<file path="src/rtl/sumador_pkg.sv">
// Shared types and default geometry for the segmented carry-lookahead adder.
package sumador_pkg;

    typedef enum logic {
        SUMA  = 1'b0,
        RESTA = 1'b1
    } modo_e;

    localparam int N_DEF      = 32;
    localparam int BLOQUE_DEF = 4;
    localparam int ETAPAS_DEF = 2;

endpackage

</file>
<file path="src/rtl/cla_bloque.sv">
// One BLOQUE-bit lookahead group: sum bits plus group generate/propagate, purely combinational.
module cla_bloque #(
    parameter int BLOQUE = 4
) (
    input  logic [BLOQUE-1:0] i_a,
    input  logic [BLOQUE-1:0] i_b,
    input  logic              i_c,
    output logic [BLOQUE-1:0] o_s,
    output logic              o_g,
    output logic              o_p
);

    logic [BLOQUE-1:0] w_g;
    logic [BLOQUE-1:0] w_p;
    logic [BLOQUE-1:0] w_c;

    // Carry into bit n as a flat sum of products: g[m] & p[m+1..n-1], plus c & p[0..n-1].
    function automatic logic acarreo(input logic [BLOQUE-1:0] g, input logic [BLOQUE-1:0] p,
                                     input logic c, input int n);
        logic suma;
        logic prod;
        suma = 1'b0;
        prod = 1'b1;
        for (int m = BLOQUE - 1; m >= 0; m--) begin
            if (m < n) begin
                suma = suma | (g[m] & prod);
                prod = prod & p[m];
            end
        end
        return suma | (prod & c);
    endfunction

    assign w_g = i_a & i_b;
    assign w_p = i_a ^ i_b;

    always_comb begin
        w_c    = '0;
        w_c[0] = i_c;
        for (int i = 1; i < BLOQUE; i++) begin
            w_c[i] = acarreo(w_g, w_p, i_c, i);
        end
    end

    assign o_s = w_p ^ w_c;
    assign o_g = acarreo(w_g, w_p, 1'b0, BLOQUE);
    assign o_p = &w_p;

endmodule

</file>
<file path="src/rtl/sumador_cla_segmentado.sv">
// Pipelined CLA add/sub, one N/ETAPAS segment per stage, latency ETAPAS cycles; whole pipe stalls
// when the output is held (avance = !ValidSalida | ListoSalida). Flags exist only with SUMADOR_BANDERAS_EN.
module sumador_cla_segmentado
    import sumador_pkg::*;
#(
    parameter int N      = N_DEF,
    parameter int BLOQUE = BLOQUE_DEF,
    parameter int ETAPAS = ETAPAS_DEF
) (
    input  logic         clk,
    input  logic         rst,
    input  logic [N-1:0] Operando1,
    input  logic [N-1:0] Operando2,
    input  logic         CarryIn,
    input  logic         Resta,
    input  logic         ValidEntrada,
    output logic         ListoEntrada,
    output logic [N-1:0] Resultado,
    output logic         CarryOut,
    output logic         Desborde,
    output logic         Cero,
    output logic         ValidSalida,
    input  logic         ListoSalida
);

    localparam int SEG    = N / ETAPAS;
    localparam int GRUPOS = SEG / BLOQUE;
    localparam int ULT    = ETAPAS - 1;

    if (ETAPAS < 1 || BLOQUE < 1 || (N % (ETAPAS * BLOQUE)) != 0) begin : g_param_err
        $error("sumador_cla_segmentado: N must be a multiple of ETAPAS*BLOQUE, ETAPAS >= 1");
    end

    logic         w_avance;
    modo_e        w_modo;
    logic [N-1:0] w_b_ef;
    logic         w_c_ef;

    assign w_modo   = modo_e'(Resta);
    assign w_b_ef   = (w_modo == RESTA) ? ~Operando2 : Operando2;
    assign w_c_ef   = (w_modo == RESTA) ? 1'b1 : CarryIn;
    assign w_avance = !ValidSalida || ListoSalida;

    for (genvar k = 0; k < ETAPAS; k++) begin : g_etapa
        localparam int ANCHO_OP  = N - k * SEG;
        localparam int ANCHO_RES = (k + 1) * SEG;

        // Operands still to be added: segment k sits in the low SEG bits.
        logic [ANCHO_OP-1:0]  w_a;
        logic [ANCHO_OP-1:0]  w_b;
        logic                 w_c;
        logic                 w_v;
        logic [SEG-1:0]       w_seg;
        logic [ANCHO_RES-1:0] w_res;
        logic [GRUPOS:0]      w_cg;
        logic                 r_v;
        logic                 r_c;
        logic [ANCHO_RES-1:0] r_s;

        if (k == 0) begin : g_ent
            assign w_a   = Operando1;
            assign w_b   = w_b_ef;
            assign w_c   = w_c_ef;
            assign w_v   = ValidEntrada;
            assign w_res = w_seg;
        end else begin : g_int
            assign w_a   = g_etapa[k-1].g_skew.r_a;
            assign w_b   = g_etapa[k-1].g_skew.r_b;
            assign w_c   = g_etapa[k-1].r_c;
            assign w_v   = g_etapa[k-1].r_v;
            assign w_res = {w_seg, g_etapa[k-1].r_s};
        end

        assign w_cg[0] = w_c;
        for (genvar j = 0; j < GRUPOS; j++) begin : g_grupo
            logic w_g;
            logic w_p;
            cla_bloque #(.BLOQUE(BLOQUE)) u_cla (
                .i_a (w_a[j*BLOQUE +: BLOQUE]),
                .i_b (w_b[j*BLOQUE +: BLOQUE]),
                .i_c (w_cg[j]),
                .o_s (w_seg[j*BLOQUE +: BLOQUE]),
                .o_g (w_g),
                .o_p (w_p)
            );
            assign w_cg[j+1] = w_g | (w_p & w_cg[j]);
        end

        // Data only loads with a valid operation so outputs hold across bubbles.
        always_ff @(posedge clk) begin
            if (rst) begin
                r_v <= 1'b0;
                r_c <= 1'b0;
                r_s <= '0;
            end else if (w_avance) begin
                r_v <= w_v;
                if (w_v) begin
                    r_c <= w_cg[GRUPOS];
                    r_s <= w_res;
                end
            end
        end

        if (k < ULT) begin : g_skew
            logic [ANCHO_OP-SEG-1:0] r_a;
            logic [ANCHO_OP-SEG-1:0] r_b;
            always_ff @(posedge clk) begin
                if (rst) begin
                    r_a <= '0;
                    r_b <= '0;
                end else if (w_avance && w_v) begin
                    r_a <= w_a[ANCHO_OP-1:SEG];
                    r_b <= w_b[ANCHO_OP-1:SEG];
                end
            end
        end
    end

    assign ListoEntrada = w_avance;
    assign ValidSalida  = g_etapa[ULT].r_v;
    assign Resultado    = g_etapa[ULT].r_s;
    assign CarryOut     = g_etapa[ULT].r_c;

`ifdef SUMADOR_BANDERAS_EN
    logic w_desborde;
    logic w_cero;
    logic r_desborde;
    logic r_cero;

    // Last stage sees the top segment, so all three sign bits are available here.
    assign w_desborde = (g_etapa[ULT].w_a[SEG-1] == g_etapa[ULT].w_b[SEG-1]) &&
                        (g_etapa[ULT].w_res[N-1] != g_etapa[ULT].w_a[SEG-1]);
    assign w_cero     = (g_etapa[ULT].w_res == '0);

    always_ff @(posedge clk) begin
        if (rst) begin
            r_desborde <= 1'b0;
            r_cero     <= 1'b0;
        end else if (w_avance && g_etapa[ULT].w_v) begin
            r_desborde <= w_desborde;
            r_cero     <= w_cero;
        end
    end

    assign Desborde = r_desborde;
    assign Cero     = r_cero;
`else
    assign Desborde = 1'b0;
    assign Cero     = 1'b0;
`endif

endmodule

</file>
<file path="config.mk">
export PLATFORM = asap7
export DESIGN_NAME = sumador_cla_segmentado
export DESIGN_NICKNAME = d
export VERILOG_FILES = /design/src/rtl/sumador_pkg.sv /design/src/rtl/cla_bloque.sv /design/src/rtl/sumador_cla_segmentado.sv
export SDC_FILE = /design/constraint.sdc
export NUM_CORES = 1
export LEC_CHECK = 0
export BUFFER_PORTS_ARGS = -buffer_cell BUFx3_ASAP7_75t_R
export CORE_MARGIN = 1.5
export CORE_UTILIZATION = 40
export CORNER = TC
export DETAILED_ROUTE_END_ITERATION = 10
export PLACE_DENSITY_LB_ADDON = 0.1
export SLEW_MARGIN = 20
export SYNTH_ARGS = -nofsm -noshare
export SYNTH_HDL_FRONTEND = slang
export SYNTH_HIERARCHICAL = 1
export SYNTH_MINIMUM_KEEP_SIZE = 0
export SYNTH_SLANG_ARGS = --single-unit
</file>
<file path="constraint.sdc">
# times in ps, capacitances in fF
create_clock -name clk -period 510 [get_ports clk]
set_input_delay 25.5 -clock clk [delete_from_list [all_inputs] [get_ports clk]]
set_output_delay 25.5 -clock clk [all_outputs]
set_load 2 [all_outputs]
</file>
==> results_dict.tcl <==
set metrics [dict create \
    layout-drive-gt1-share 0.564 \
    port-buffer-count 104 \
    cts_tree "built" \
    die_w_um 16.9 \
    slew_viol_final 0 \
    m3_usage 0.110 \
    tightestPinTransition_ps 228 \
    io_pins 107 \
    antenna-diode-count 0 \
    use_m4 0.0238 \
    numCtsBuffers 9 \
    synth_top_area_share 0.316 \
    setup_violations 0 \
    finalCoreUtilization 0.474 \
    syn_area_um2 77.6 \
    root_buffer "BUFx4" \
    initial_utilization 0.406 \
    power.total_uw 566 \
    grtUsagem2 0.171 \
    synthCells 599 \
    hold_class "in2reg" \
    nFillCells 1048 \
    h-tree-depth 3 \
    required_ps 570 \
    wl_m3_um 624 \
    ant_nets 0 \
    grt_overflow_total 0 \
    hold_path.startpoint "rst" \
    fmax_ghz 2.35 \
    route.detailed.drc 0 \
    grt_pass1_wl_mm 2.47 \
    synthToLayoutAreaGrowth_pct 16.8 \
    cp-startpoint "g_etapa[0].g_skew.r_b[4]" \
    hold_viol_final 0 \
    cap_violations 0 \
    ys_types 28 \
    synth-compound-area-share 0.200 \
    core_area_um2 191 \
    synth-seq-cells 84 \
    cp.arrival_ps 485 \
    syn_area_per_cell_um2 0.130 \
    skew_ps 3.77 \
    clkLatencyLatePin_ps 65 \
    wire_per_inst_um 1.90 \
    yosysSeqAreaShare 0.316 \
    clkTransAtPathRegs_ps 25 \
    clock_path_buffers 2 \
    crit_fanout 4 \
    static-leakage-power_uw 0.0791 \
    clock_sinks 84 \
    dieArea_um2 287 \
    synth-xor-area-share 0.182 \
    ys.warnings.count 40 \
    synth_comb_area_leader "compound AO/OA/AOI/OAI gates" \
    rr_startpoint "g_etapa[0].g_skew.r_b[4]" \
    via_per_inst 6.59 \
    endpoint_kind "flop" \
    wl_m4_um 126 \
    nNetsFinal 782 \
    die_y_um 16.9 \
    m2Wirelength_um 721 \
    drt-pass1-iter-count 4 \
    synth_adder_area_share 0.0751 \
    fin_setup_tns_ps 0 \
    grt_max_degree 82 \
    synth_top_area_cell "DFFHQNx1" \
    run_status "completed" \
    dpl.hpwl_mm 1.18 \
    finalCritPeriodShare 0.833 \
    grt_pass1_vias 4895 \
    rows 51 \
    critical_path_class "reg2reg" \
    slew_headroom 0.289 \
    synth-simple-area-share 0.134 \
    drt-total-wl_mm 1.54 \
    fin_crit_ps 425 \
    synthTopCellsByArea "DFFHQNx1, XOR2x2, OA211x2, MAJx2, INVx1" \
    rsz0062_at_grt "false" \
    cellPowerDensity_mw_per_mm2 6240 \
    irDropWorstVdd_uv 1960 \
    gp_congestion 0.525 \
    vias 5348 \
    cp-start-kind "flop" \
    grt.busiest_layer "M2" \
    drtIter0Drc 164 \
    grt_usage 0.0662 \
]
==> critical path, stage by stage, from the launching register on <==
cell	delay (ps)
DFFHQNx1	52
INVx1	17
AND2x2	27
MAJx2	31
MAJx2	30
MAJx2	31
OR2x2	24
AO21x1	21
AO21x1	30
OA21x2	22
AND3x1	17
OR3x1	28
XOR2x2	27
OR3x1	27
OA211x2	36
==> layout by cell type (no fill, tap or decap), drive strengths merged, types with 11 or more instances in the layout <==
| cell | n |
|---|---|
| AND2 | 16 |
| AND3 | 16 |
| AO21 | 37 |
| BUF | 144 |
| DFFHQN | 84 |
| INV | 94 |
| MAJ | 32 |
| NAND2 | 33 |
| NOR2 | 11 |
| OA21 | 13 |
| OA211 | 89 |
| OR3 | 26 |
| XOR2 | 80 |
==> flip-flops by register name, summed over array words and instances, names as in the netlist <==
| name | cells |
|---|---|
| Resultado | 32 |
| g_etapa.r_c | 1 |
| g_etapa.r_v | 1 |
| CarryOut | 1 |
| ValidSalida | 1 |
| g_etapa.g_skew.r_a | 16 |
| g_etapa.g_skew.r_b | 16 |
| g_etapa.r_s | 16 |
==> Yosys cell counts <==
master / number
AND2x2: 16
AND3x1: 16
AND4x2: 8
AO21x1: 37
AOI211x1: 2
AOI21x1: 1
BUFx2: 22
BUFx3: 9
BUFx4f: 1
BUFx6f: 4
DFFHQNx1: 84
FAx1: 8
INVx1: 92
INVx3: 1
MAJx2: 32
NAND2x1: 32
NAND2x2: 1
NOR2x1: 9
NOR2x2: 2
OA211x2: 89
OA21x2: 13
OA22x2: 1
OR2x2: 3
OR3x1: 26
OR4x1: 1
TIELOx1: 1
XNOR2x2: 8
XOR2x2: 80
==> metal layers <==
layer / share of wire / vias to the layer above
M1: - / 2191
M2: 0.47 / 2849
M3: 0.41 / 241
M4: 0.082 / 67
M5: 0.044 / 0
M6: 0 / 0
M7: 0 / -
==> kinds of logic after synthesis <==
| logic type | count (synthesis) |
|---|---|
| xor+xnor | 88 |
| flops | 84 |
| compound gates | 143 |
| fa+ha+maj | 40 |
| buf+inv | 129 |
| other cells | 1 |
| simple gates | 114 |
==> final timing paths <==
path / end / cells past startpoint / slack [ps]
setup / recovery: Resultado[31] / 14 / 85
hold / removal: ValidSalida / 4 / 5
setup reg to reg: Resultado[31] / 14 / 85
hold reg to reg: g_etapa[0].r_c / 1 / 58
==> timing repair <==
item | CTS | global route
setup buffers | 0 | 0
endpoints found under the setup margin | 0 | 0
gates resized for setup | 0 | 0
endpoints found under the hold margin | 19 | 4
hold buffers | 18 | 4
==> stage by stage <==
step | instances | hold WS [ps] | setup WS (ps) | cell area, um2
2_1_floorplan | 600 | 20.2 | 59.3 | 77.7
3_3_place_gp | 773 | 43.4 | 94.8 | 86.9
3_5_place_dp | 773 | 43.6 | 90.8 | 86.9
4_1_cts | 807 | 1.46 | 85.4 | 90.4
5_1_grt | 811 | 0.835 | 73.7 | 90.7
6_report | 811 | 4.53 | 84.9 | 90.7
==> layout make-up <==
class	count	area, um2	area share
Tie cell	2	0.0875	0.000965
Multi-Input combinational cell	385	45.9	0.506
Clock buffer	15	2.07	0.0228
Tap cell	102	2.97	0.0328
Clock inverter	1	0.0729	0.000804
Sequential cell	84	24.5	0.270
Timing Repair Buffer	129	11.0	0.121
Inverter	93	4.11	0.0453
==> report_power, final <==
group	leakage (uW)	internal, uW	switching (uW)
clock	0.00282	77.4	67.1
combinational	0.0573	112	84.4
sequential	0.0190	217	8.35
Power figures use the tool's default switching activity.
